==> config.mk <==
export PLATFORM = asap7
export DESIGN_NAME = pc_seq
export DESIGN_NICKNAME = d
export VERILOG_FILES = /design/src/rtl/pc_seq_pkg.sv /design/src/rtl/pc_seq_ret_stack.sv /design/src/rtl/pc_seq.sv
export SDC_FILE = /design/constraint.sdc
export NUM_CORES = 1
export LEC_CHECK = 0
export BUFFER_PORTS_ARGS = -buffer_cell BUFx2_ASAP7_75t_R
export CAP_MARGIN = 20
export CORE_MARGIN = 3
export CORE_UTILIZATION = 43
export CORNER = TC
export DETAILED_ROUTE_END_ITERATION = 12
export PLACE_DENSITY = 0.77
export SETUP_SLACK_MARGIN = 40.0
export SLEW_MARGIN = 10
export SYNTH_ARGS = -nofsm -noshare
export SYNTH_HDL_FRONTEND = slang
export SYNTH_SLANG_ARGS = --single-unit
==> constraint.sdc <==
# times in ps, capacitances in fF
create_clock -name clock -period 269 [get_ports clock]
set_clock_uncertainty 15 [all_clocks]
set_input_delay 13.45 -clock clock [delete_from_list [all_inputs] [get_ports clock]]
set_output_delay 13.45 -clock clock [all_outputs]
set_load 5 [all_outputs]
==> src/rtl/pc_seq_pkg.sv <==
// -----------------------------------------------------------------------------
// pc_seq_pkg
//   Shared definitions for the program-sequencing unit: default widths,
//   opcode constants, the decoded-operation enum and the opcode decoder.
//   Optional feature macro used by the slice: PC_SEQ_RET_STACK_EN.
// -----------------------------------------------------------------------------
package pc_seq_pkg;

    // Default widths
    localparam int OPC_W_DEF       = 4;
    localparam int IMM_W_DEF       = 4;
    localparam int DBUS_W_DEF      = 8;
    localparam int STACK_DEPTH_DEF = 4;

    // Branch opcodes (all other opcodes are sequential)
    localparam logic [3:0] OP_JMP  = 4'hF;
    localparam logic [3:0] OP_JNC  = 4'hE;
    localparam logic [3:0] OP_JC   = 4'hD;
    localparam logic [3:0] OP_CALL = 4'hC;
    localparam logic [3:0] OP_RET  = 4'hB;

    typedef enum logic [2:0] {
        OPK_NONE = 3'd0,
        OPK_JMP  = 3'd1,
        OPK_JNC  = 3'd2,
        OPK_JC   = 3'd3,
        OPK_CALL = 3'd4,
        OPK_RET  = 3'd5
    } op_e;

    // Opcode arrives zero-extended to 8 bits so wider opcode fields never
    // alias onto the branch codes.
    function automatic op_e decode_op(input logic [7:0] opc);
        op_e kind;
        case (opc)
            {4'h0, OP_JMP}:  kind = OPK_JMP;
            {4'h0, OP_JNC}:  kind = OPK_JNC;
            {4'h0, OP_JC}:   kind = OPK_JC;
            {4'h0, OP_CALL}: kind = OPK_CALL;
            {4'h0, OP_RET}:  kind = OPK_RET;
            default:         kind = OPK_NONE;
        endcase
        return kind;
    endfunction

endpackage

==> src/rtl/pc_seq_ret_stack.sv <==
// -----------------------------------------------------------------------------
// pc_ret_stack
//   DEPTH x W hardware return stack (LIFO) built as a circular buffer.
//   A push on a full stack overwrites the oldest entry and sets err; a pop on
//   an empty stack leaves the stack unchanged and sets err. err is sticky
//   until reset.
// Ports
//   clock, reset  rising-edge clock, asynchronous active-high reset
//   push, pop     one-cycle strobes (never both high)
//   wdata         value pushed
//   rdata         current top of stack (valid when !empty)
//   empty, full   occupancy flags
//   err           sticky over/underflow flag
// -----------------------------------------------------------------------------
module pc_ret_stack #(
    parameter int DEPTH = 4,
    parameter int W     = 12
) (
    input  logic         clock,
    input  logic         reset,
    input  logic         push,
    input  logic         pop,
    input  logic [W-1:0] wdata,
    output logic [W-1:0] rdata,
    output logic         empty,
    output logic         full,
    output logic         err
);

    localparam int IDX_W = $clog2(DEPTH);
    localparam int CNT_W = $clog2(DEPTH + 1);

    logic [W-1:0]     mem_r [DEPTH];
    logic [IDX_W-1:0] wr_idx_r;   // next free slot; wraps, so a full push lands on the oldest entry
    logic [IDX_W-1:0] top_idx_s;
    logic [CNT_W-1:0] cnt_r;      // occupancy 0..DEPTH
    logic             err_r;

    assign top_idx_s = wr_idx_r - IDX_W'(1);
    assign rdata     = mem_r[top_idx_s];
    assign empty     = (cnt_r == CNT_W'(0));
    assign full      = (cnt_r == CNT_W'(DEPTH));
    assign err       = err_r;

    // Pointer, occupancy and sticky error state
    always_ff @(posedge clock or posedge reset) begin
        if (reset) begin
            wr_idx_r <= IDX_W'(0);
            cnt_r    <= CNT_W'(0);
            err_r    <= 1'b0;
        end else if (push) begin
            wr_idx_r <= wr_idx_r + IDX_W'(1);
            if (full) begin
                err_r <= 1'b1;
            end else begin
                cnt_r <= cnt_r + CNT_W'(1);
            end
        end else if (pop) begin
            if (empty) begin
                err_r <= 1'b1;
            end else begin
                wr_idx_r <= top_idx_s;
                cnt_r    <= cnt_r - CNT_W'(1);
            end
        end else begin
            wr_idx_r <= wr_idx_r;
        end
    end

    // Storage array; contents are don't-care after reset
    always_ff @(posedge clock) begin
        if (push) begin
            mem_r[wr_idx_r] <= wdata;
        end
    end

endmodule

==> src/rtl/pc_seq.sv <==
// -----------------------------------------------------------------------------
// pc_seq
//   Program-sequencing unit: holds the fetch PC, decodes the execute-stage
//   opcode, resolves JMP/JNC/JC/CALL/RET and flags a fetch flush on every
//   taken redirect.
//   Optional feature: define PC_SEQ_RET_STACK_EN to build the hardware return
//   stack. Without it CALL acts as JMP, RET is sequential and stack_err is 0.
// Ports
//   clock, reset     rising-edge clock, asynchronous active-high reset
//   instr_valid      instruction_out holds a real instruction
//   instruction_out  {opcode, immediate}
//   D_BUS            low target bits
//   cflag            ALU carry flag
//   stall            hold PC/stack, suppress redirects
//   address          registered PC
//   flush            combinational: discard the fetched instruction
//   stack_err        sticky return-stack over/underflow
// -----------------------------------------------------------------------------
module pc_seq
    import pc_seq_pkg::*;
#(
    parameter int OPC_W       = OPC_W_DEF,
    parameter int IMM_W       = IMM_W_DEF,
    parameter int DBUS_W      = DBUS_W_DEF,
    parameter int STACK_DEPTH = STACK_DEPTH_DEF
) (
    input  logic                      clock,
    input  logic                      reset,
    input  logic                      instr_valid,
    input  logic [OPC_W+IMM_W-1:0]    instruction_out,
    input  logic [DBUS_W-1:0]         D_BUS,
    input  logic                      cflag,
    input  logic                      stall,
    output logic [IMM_W+DBUS_W-1:0]   address,
    output logic                      flush,
    output logic                      stack_err
);

    localparam int ADDR_W = IMM_W + DBUS_W;
    localparam int INST_W = OPC_W + IMM_W;

    if ((STACK_DEPTH < 2) || ((STACK_DEPTH & (STACK_DEPTH - 1)) != 0)) begin : g_depth_check
        $error("pc_seq: STACK_DEPTH must be a power of two >= 2");
    end

    logic [OPC_W-1:0]  opc_s;
    op_e               op_s;
    logic [ADDR_W-1:0] target_s;
    logic [ADDR_W-1:0] seq_s;
    logic [ADDR_W-1:0] next_s;
    logic              taken_s;
    logic              valid_s;
    logic [ADDR_W-1:0] address_r;

    assign opc_s    = instruction_out[INST_W-1 -: OPC_W];
    assign op_s     = decode_op(8'(opc_s));
    assign target_s = {instruction_out[IMM_W-1:0], D_BUS};
    assign seq_s    = address_r + ADDR_W'(1);
    assign valid_s  = instr_valid & ~stall;

`ifdef PC_SEQ_RET_STACK_EN
    logic              push_s;
    logic              pop_s;
    logic [ADDR_W-1:0] rdata_s;
    logic              empty_s;
    logic              full_s;
    logic              err_s;

    // RET with an empty stack still strobes pop so the stack records the underflow
    assign push_s = valid_s & (op_s == OPK_CALL);
    assign pop_s  = valid_s & (op_s == OPK_RET);

    pc_ret_stack #(
        .DEPTH (STACK_DEPTH),
        .W     (ADDR_W)
    ) u_ret_stack (
        .clock (clock),
        .reset (reset),
        .push  (push_s),
        .pop   (pop_s),
        .wdata (seq_s),
        .rdata (rdata_s),
        .empty (empty_s),
        .full  (full_s),
        .err   (err_s)
    );

    assign stack_err = err_s;
`else
    assign stack_err = 1'b0;
`endif

    // Next-PC selection and taken decision
    always_comb begin
        next_s  = seq_s;
        taken_s = 1'b0;
        if (valid_s) begin
            case (op_s)
                OPK_JMP: begin
                    next_s  = target_s;
                    taken_s = 1'b1;
                end
                OPK_JNC: begin
                    if (cflag == 1'b0) begin
                        next_s  = target_s;
                        taken_s = 1'b1;
                    end else begin
                        next_s  = seq_s;
                        taken_s = 1'b0;
                    end
                end
                OPK_JC: begin
                    if (cflag == 1'b1) begin
                        next_s  = target_s;
                        taken_s = 1'b1;
                    end else begin
                        next_s  = seq_s;
                        taken_s = 1'b0;
                    end
                end
                OPK_CALL: begin
                    next_s  = target_s;
                    taken_s = 1'b1;
                end
`ifdef PC_SEQ_RET_STACK_EN
                OPK_RET: begin
                    if (!empty_s) begin
                        next_s  = rdata_s;
                        taken_s = 1'b1;
                    end else begin
                        next_s  = seq_s;
                        taken_s = 1'b0;
                    end
                end
`endif
                default: begin
                    next_s  = seq_s;
                    taken_s = 1'b0;
                end
            endcase
        end else begin
            next_s  = seq_s;
            taken_s = 1'b0;
        end
    end

    // Flush is masked during reset so a pending redirect is dropped cleanly
    assign flush = valid_s & taken_s & ~reset;

    // PC register; stall freezes it
    always_ff @(posedge clock or posedge reset) begin
        if (reset) begin
            address_r <= ADDR_W'(0);
        end else if (!stall) begin
            address_r <= next_s;
        end else begin
            address_r <= address_r;
        end
    end

    assign address = address_r;

endmodule

After elaboration in Yosys (flattened, before gate mapping):

Index checks and enable logic that the tools add are counted.

* flip-flop bits (word level): 12
* output and inout port bits: 14

* add/sub/neg operators: 1
* eq/ne operators: 9
* multiplexer cells: 9
* bitwise operators: 5
* reductions and logical operators: 1

Operators by type and width (count)
* 2-to-1 mux 12 bit: 3
* one-hot mux 12 bit (3 select lines): 1
* == test 4 bit, second input constant: 5
* one-hot mux 3 bit (5 select lines): 1
* adder 12 x 1 -> 12 bit, second input constant: 1
* == test 3 x 2 -> 1 bit, second input constant: 2
* bitwise AND 1 bit: 3
* == test 3 x 1 -> 1 bit, second input constant: 1
* == test 3 bit, second input constant: 1
* 2-to-1 mux 1 bit: 3
* one-hot mux 1 bit (3 select lines): 1
* inverter 1 bit: 2
* OR reduction 2 bit: 1

Depth between registers and ports, before layout:

Gate-level depths: netlist of run 1.

* word-level depth: 8
* depth in mapped cells: 6
* gate-level depth less buffers: 4

Worst setup path after synthesis of run 1:

OpenSTA, ideal clock, no wires.

* kind: reg2reg
* start point: register address_r[3] (netlist: address[3])
* end point: register address_r[7] (netlist: address[7])
* setup time: 8.5 ps
* arrival time: 240.9 ps
* data required time: 245.5 ps
* setup slack: 4.6 ps
* stages on the path, launching flop included: 6
* path buffers: 1
* cells stage by stage: DFFASRHQNx1 OR4x1 BUFx6f OR4x1 AO22x1 OA211x2

* word-level cells in the longest chain between the ends: 4

Ends and longest elaborated chain
* from (decl): line pc_seq.sv:53 `logic [ADDR_W-1:0] address_r;`
* from (signal assigned): line pc_seq.sv:155 `address_r <= next_s;`
* from (signal assigned): line pc_seq.sv:157 `address_r <= address_r;`
* adder 12 x 1 -> 12 bit (*): line pc_seq.sv:58 `assign seq_s = address_r + ADDR_W'(1);`
* 2-to-1 mux 12 bit (on tied branches): line pc_seq.sv:104, pc_seq.sv:113
* one-hot mux 12 bit (3 select lines): line pc_seq.sv:98 `case (op_s)`
* 2-to-1 mux 12 bit (*): line pc_seq.sv:97 `if (valid_s) begin`

Mark *: on every way between the ends. The rest lies on a longest branch, timed or not.
A chain may end at the register's enable or synchronous reset.

Worst setup path after layout of run 1:

* start point: register address_r[3] (netlist: address[3])
* end point: register address_r[8] (netlist: address[8])

Same word-level chain as after synthesis.

==> run metrics, run 1 <==
commonest non-fill, non-tap cells in the layout 43 x BUFx2, 15 x INVx1, 15 x BUFx3, 14 x NAND2x1; GP Congestion 0.4678; Cell Int Power 149.3 uW; Static Leakage 0.01543 uW; Area Growth Syn to Fin 38.77%; Worst Setup EP address[8]; sequential cell area 4.549 um^2; filler cell count in the final layout 181; CTS Buffer Depth 2; M3 WL 176 um; Inserted Clock Buffers 3; largest net degree at the start of global routing 19; headroom to the max-slew limit 59.71%; Peak Freq 3998 MHz; min Tclk post-route 250.1 ps; worst endpoint required time 291 ps; register area share after synthesis 30.09%; setup TNS 0 ps; pwr/cell area 11920 nW/um^2; commonest non-fill, non-tap cell in the layout BUFx2; Vias 1383; period utilization 92.98%; HPWL Detailed 324.5 um; M2 Wirelength 126 um; Mapped Area 15.12 um^2; Maximum Capacitance Violations 0; Peak VDD IR 7.023 mV; flop2flop setup slack 19 ps; Via-to-Cell Ratio 6.066; ant diodes 0; post-layout util 62.87%; Die ar. 142.3 um^2; RR Endpoint address[8]; final hold vios 0; HP Class in -> reg; Worst Reg-to-Reg Cells 5; Mapped Cells 123; endpoint class of the critical path flip-flop; Final ANT Viol Nets 0; routed length per instance 1.781 um; drt drc 0; reg2reg start address[3]; final wirelength 406 um; first-pass GRT wire length 642 um; Pwr Total 250.2 uW; CP Data Arrival Time 272 ps; Synth Register Bits 12; Seq pwr share 27.9%; Worst-Margin Slew 128.9 ps; hold path start D_BUS[7]; Crit Path Category reg -> reg; row count 21; worst setup margin 18.88 ps; vias in the first global route 1320; First-pass DRT Iterations 2; switching share of total power 40.32%; Die X 11.93 um; RSZ-0062 raised after global routing true; leading area contributor after synthesis DFFASRHQNx1; Place WS 16.05 ps; Die Y 11.93 um; Worst Path Max Fanout 10; clock latency on the worst-skew pair 41 ps; CTS H-tree depth 1; Clock power frac 16.8%; area occupied by multi-input gates 8.952 um^2; initial detailed-routing violation count 35; M4 wire length 56 um; CTS clk-pin slew, worst paths 24 ps; GRT overflow 0; port bufs 33; share of cells above drive strength 1 45.70%; Initial Utilization 45.30%; post-synthesis cell type count 27; CTS sink count 12; switching pwr 100.9 uW; clock root cell BUFx2; YS warnings 1; Synth top area share 30.09%; core area 33.37 um^2; I/O pin count 35; CP startpoint address[3]; GRT Total Usage 3.573%; CTS tree done; most area-consuming cells after synthesis DFFASRHQNx1 30%, NAND2x1 8.1%, OA211x2 6.2%; Final nets 208; syn avg cell area 0.1229 um^2; fin. max-slew vios 0; Gate power share 55.2%; final number of setup-violating endpoints 0; status finished clean; Critical Path Source Type flip-flop; Largest register FFs 12
## cell usage after synthesis, drive strengths merged
cell	number
AND4	2
OA21	3
AO22	6
NAND3	1
OA31	1
TIEHI	1
OR3	7
OR4	8
OR2	7
AO21	3
AO221	1
AO211	1
DFFASRHQN	12
INV	15
TIELO	1
NOR2	6
AOI221	2
OA211	8
BUF	10
NAND2	14
AND2	3
AOI21	2
AND3	4
OAI21	3
AOI22	1
NOR3	1
## per-layer routing
layer,part of all wire [%],vias up,global-route usage (%)
M7,0,-,0
M6,0,0,0
M5,12,0,2.841
M4,14,25,2.284
M3,43,81,6.156
M2,31,736,6.537
M1,-,541,-
## critical path, stage by stage, from the launching register on
cell and delay, ps:
DFFASRHQNx1 63, OR4x1 47, BUFx6f 26, OR4x1 33, AO22x1 26, OA211x2 35
## metrics by stage
step                instance area (um^2)  hold WS [ps]  cells
floorplan                          15.60         3.173    134
global placement                   19.41         22.54    211
CTS                                20.81         4.987    227
global route                       20.98         2.786    228
detailed placement                 19.41         22.76    211
finish                             20.98         5.596    228
## worst min path at each step
stage,cells past startpoint,end
after floorplan,1,address[0]
after global placement,3,address[8]
after detailed placement,3,address[9]
after CTS,3,address[7]
after global routing,3,address[7]
final,3,address[7]
## power groups by stage
stage	clock network (uW)	registers, uW	logic (uW)
after floorplan	0	74.6	86.5
after CTS	42.6	69.9	136
final	42.1	69.9	138
after global routing	44.8	70.9	146
after detailed placement	0	71.4	127
after global placement	0	71.1	125
## what timing repair did
item,CTS,global route
gates resized for setup,2,3
pin swaps,2,4
hold buffers,7,0
setup buffers,5,1
setup endpoints to repair,9,11
hold endpoints to repair,17,0
## logic make-up after synthesis
| family | after synthesis | share of synthesized area, % |
|---|---|---|
| buffers and inverters | 25 | 10.13 |
| AO/OA/AOI/OAI | 31 | 26.62 |
| AND/OR/NAND/NOR | 53 | 32.59 |
| other | 2 | 0.5786 |
| flip-flops | 12 | 30.09 |
## layout make-up
type	instances	area share, %
flip-flops and latches	12	21.68
repair buffers	58	22.10
clock buffers	4	1.876
well taps	42	5.837
tie cells	13	2.710
multi-input cells	84	42.67
inverters	15	3.127
(Power assumes the default switching activity.)
==> inputs of run 2 (changes only) <==
==> constraint.sdc (replaced) <==
# times in ps, capacitances in fF
create_clock -name clock -period 269 [get_ports clock]
set_clock_uncertainty 15 [all_clocks]
set_input_delay 40.35 -clock clock [delete_from_list [all_inputs] [get_ports clock]]
set_output_delay 40.35 -clock clock [all_outputs]
set_load 5 [all_outputs]
==> run 2 against run 1 <==
Global-route usage hardly changed. Worst hold slack improved by 0.70 ps. Register-to-register slack got worse by 3 ps. Sequential share of layout area fell by 0.87 points. Via count rose by 1.2%. Non-clock buffer count up 4. Cell count rose by 1.8%. Cell area grew 4.2%. Die area did not move. Clock power is essentially flat. Largest power group unchanged.
==> run metrics, run 2 (synthesized netlist as in run 1, its figures left out) <==
status finished clean; Worst Path Max Fanout 10; min Tclk post-route 252.9 ps; Critical Path Source Type flip-flop; first-pass GRT wire length 642 um; CP Data Arrival Time 274 ps; drt drc 0; pwr/cell area 12060 nW/um^2; commonest non-fill, non-tap cell in the layout BUFx3; port bufs 33; Die Y 11.93 um; Die X 11.93 um; Worst-Margin Slew 63.05 ps; endpoint class of the critical path flip-flop; CTS H-tree depth 1; vias in the first global route 1344; share of cells above drive strength 1 50.53%; final hold vios 0; Final ANT Viol Nets 0; Maximum Capacitance Violations 0; Final nets 212; Static Leakage 0.01793 uW; headroom to the max-slew limit 80.30%; fin. max-slew vios 0; Initial Utilization 45.30%; clock root cell BUFx2; GP Congestion 0.4711; CP startpoint address[2]; period utilization 94.03%; Via-to-Cell Ratio 6.030; HPWL Detailed 330.2 um; initial detailed-routing violation count 42; largest net degree at the start of global routing 16; core area 33.37 um^2; Finished Layout Cells 232; Peak Freq 3954 MHz; worst endpoint required time 290 ps; reg2reg start address[2]; Die ar. 142.3 um^2; final wirelength 422 um; Crit Path Category reg -> reg; commonest non-fill, non-tap cells in the layout 31 x BUFx3, 28 x BUFx2, 14 x NAND2x1, 12 x DFFASRHQNx1, 12 x TIEHIx1; Vias 1399; final number of setup-violating endpoints 0; Inserted Clock Buffers 3; placed cell count 212; RSZ-0062 raised after global routing true; GRT overflow 0; Pwr Total 263.7 uW; CTS Buffer Depth 2; setup TNS 0 ps; I/O pin count 35; Largest register FFs 12; Hold Slack 6.298 ps; First-pass DRT Iterations 2; routed length per instance 1.819 um; HP Class in -> async; CTS clk-pin slew, worst paths 25 ps; Peak VDD IR 7.117 mV; row count 21; filler cell count in the final layout 183; Post-CTS Hold Fix Bufs 0; area occupied by multi-input gates 8.952 um^2; CTS tree done; Area Growth Syn to Fin 44.56%; sequential cell area 4.549 um^2; CTS sink count 12; GRT Total Usage 3.525%; ant diodes 0; clock latency on the worst-skew pair 42 ps
==> run 2: cell types whose count changed in the layout (fill, tap and decap cells not counted) <==
cell / before / now
BUFx2: 43 / 28
BUFx3: 15 / 31
BUFx4f: 1 / 0
BUFx6f: 2 / 6
INVx1: 15 / 8
INVx2: 0 / 7
==> run 2: layout make-up <==
class	instances	area share [%]
timing repair buffer	62	24.75
multi-input combinational	84	40.96
clock buffer	4	1.801
inverter	15	3.469
tap	42	5.604
tie	13	2.602
sequential	12	20.81
==> run 2: metal layers <==
metal  track usage, %  routed length, um  vias up
M7                  0                  0        -
M6                  0                  0        0
M5              2.262                 38        0
M4              2.199                 63       21
M3              6.287                185      103
M2              6.714                135      726
M1                  -                  -      549
==> run 2: critical path, cell delays in order (launching register included) <==
cell	delay [ps]
DFFASRHQNx1	64
OR4x1	47
BUFx6f	26
OR4x1	33
AO22x1	26
OA211x2	35
==> run 2: power by group <==
part	switching (uW)	internal, uW
logic	76.9	74.8
registers	9.56	60.2
clock network	18.5	23.8
==> run 2: repair_timing <==
item | in CTS | in global routing
hold endpoints to repair | 0 | 0
pin swaps | 8 | 2
setup endpoints to repair | 17 | 19
resized for setup | 15 | 7
setup buffers | 9 | 7
==> run 2: stage by stage <==
stage          setup slack, ps  util [%]  instance area [um^2]
2_1_floorplan            5.357         -                 15.60
3_3_place_gp             19.49     58.58                 19.55
5_1_grt                  10.83     65.49                 21.86
3_5_place_dp             15.32     58.58                 19.55
4_1_cts                  17.93     63.00                 21.02
6_report                 16.07     65.49                 21.86
==> run 2: worst paths after layout <==
check,endpoint,slack [ps],depth (start not counted)
max,address[8],16,5
min,address[4],6,3
max reg2reg,address[8],16,5
min reg2reg,address[11],63,2
max in group asynchronous,address[9],215,3
min in group clock,address[9],17,3
==> inputs of run 3 (changes only) <==
- ABC_AREA: default -> 1
- PLACE_DENSITY: 0.77 -> 0.76
- SLEW_MARGIN: 10 -> default
==> run 3 against run 2 <==
Die area is 2.2% higher. Maximum frequency is 9.3% higher. Worst hold slack lost 1.6 ps. Critical path depth is 3 lower. Non-clock buffer count decreased by 8. Largest cell class unchanged. Largest power group unchanged.
==> run metrics, run 3 <==
status finished clean; initial detailed-routing violation count 10; CP peak stage delay 71 ps; CTS H-tree depth 1; routed length per instance 1.641 um; Cell Int Power 201.4 uW; Post-CTS Hold Fix Bufs 0; GRT Total Usage 3.153%; final hold vios 0; Synth Register Bits 12; headroom to the max-slew limit 67.68%; Worst Path Max Fanout 3; clock root cell BUFx2; Mapped Cells 129; Final ANT Viol Nets 0; CTS Buffer Depth 2; syn avg cell area 0.1224 um^2; Seq pwr share 26.5%; CP Data Arrival Time 176 ps; post-layout util 63.84%; Clock power frac 7.4%; leading area contributor after synthesis DFFASRHQNx1; endpoint class of the critical path output pin; Synth top area share 28.81%; Largest register FFs 12; CTS clk-pin slew, worst paths 22 ps; switching share of total power 47.68%; core area 33.99 um^2; Static Leakage 0.01595 uW; fin. max-slew vios 0; synth cell count leaders 21 x NAND2x1, 18 x INVx1, 17 x NOR2x1; Die X 12.06 um; Initial Utilization 46.46%; pwr/cell area 17740 nW/um^2; share of cells above drive strength 1 40.63%; Area Growth Syn to Fin 37.40%; final wirelength 384 um; Critical Path Source Type flip-flop; most numerous cell in the Yosys netlist NAND2x1; Vias 1246; commonest non-fill, non-tap cells in the layout 32 x BUFx2, 23 x BUFx3, 20 x NAND2x1, 16 x INVx1, 16 x NOR2x1; GP Congestion 0.4670; YS warnings 1; placed cell count 215; I/O pin count 35; Finished Layout Cells 234; Inserted Clock Buffers 3; most area-consuming cells after synthesis DFFASRHQNx1 29%, NAND2x1 12%, NOR2x1 9.4%; largest net degree at the start of global routing 15; HPWL Detailed 316 um; clock latency on the worst-skew pair 41 ps; ant diodes 0; CTS sink count 12; Top FF cell, synth DFFASRHQNx1; GRT overflow 0; post-synthesis cell type count 23; Crit Path Category reg -> out; worst endpoint required time 214 ps; RSZ-0062 raised after global routing true; Post-synth ARST share 100.0%; commonest non-fill, non-tap cell in the layout BUFx2; Maximum Capacitance Violations 0; CP Cell Sequence INVx1, BUFx2; Worst-Margin Slew 103.4 ps; drt drc 0; register area share after synthesis 28.81%; Die Y 12.06 um; First-pass DRT Iterations 2; Peak Freq 4322 MHz; Peak VDD IR 4.719 mV; Gate power share 66.1%; Via-to-Cell Ratio 5.325; Mapped Area 15.79 um^2; Hold Slack 4.724 ps; period utilization 86.01%; vias in the first global route 1254; setup TNS 0 ps; Slowest cell on crit path DFFASRHQNx1; Die ar. 145.4 um^2; row count 21; CTS tree done; Final nets 215; final number of setup-violating endpoints 0; min Tclk post-route 231.4 ps; switching pwr 183.5 uW; HP Class in -> reg; first-pass GRT wire length 581 um; port bufs 33
-- run 3: final cells by class --
class                      instances  area (um^2)
clock buffer                       3       0.2187
fill                             186        12.29
inverter                          23        1.225
multi-input combinational         87        9.492
sequential                        12        4.549
tap                               42        1.225
tie                               13       0.5686
timing repair buffer              54        4.418
-- run 3: per-stage QoR --
step                setup slack [ps]  power (uW)  cell area, um^2
floorplan                      35.61       264.1            16.27
global placement               22.04       307.1            19.76
detailed placement             17.98       309.3            19.76
CTS                            36.89       359.2            20.83
global route                   29.92       401.6            21.70
finish                         37.64       384.9            21.70
-- run 3: power by group through the flow --
stage / clock network, uW / logic [uW] / registers (uW)
2_1_floorplan: 0 / 156 / 108
3_3_place_gp: 0 / 198 / 109
3_5_place_dp: 0 / 200 / 110
4_1_cts: 29.0 / 228 / 102
5_1_grt: 30.6 / 267 / 104
6_report: 28.3 / 255 / 102
-- run 3: path summary, 6_finish.rpt --
check | from | to | slack, ps | cells past startpoint
min in group asynchronous | reset | address[9] | 6 | 2
worst max register to register | address[1] | address[9] | 41 | 7
worst min-delay path | instruction_out[2] | address[10] | 5 | 3
max in group asynchronous | reset | address[6] | 208 | 2
worst max-delay path | address[9] | address[9] | 38 | 2
worst min register to register | address[11] | address[11] | 60 | 3
-- run 3: cells by family after synthesis --
kind of cell           Yosys count  share of synthesized area (%)
flip-flops                      12                          28.81
AO/OA/AOI/OAI                   26                          19.76
buffers and inverters           28                          11.27
AND/OR/NAND/NOR                 61                          39.61
other                            2                         0.5540
-- run 3: critical path: cells and delay by family (launching register included) --
kind | cells | cell delay, ps
buf+inv | 2 | 63
flops | 1 | 71
-- run 3: layer usage --
| metal | routed length (um) | part of all wire (%) | up-vias | track usage [%] |
|---|---|---|---|---|
| M1 | - | - | 511 | - |
| M2 | 110 | 29 | 652 | 5.051 |
| M3 | 184 | 48 | 61 | 6.110 |
| M4 | 43 | 11 | 22 | 2.186 |
| M5 | 46 | 12 | 0 | 2.250 |
| M6 | 0 | 0 | 0 | 0 |
| M7 | 0 | 0 | - | 0 |
-- run 3: timing repair --
action	CTS	global route
setup buffers	8	8
pin swaps	4	8
endpoints found under the setup margin	12	15
resized for setup	5	5
cloned	0	0
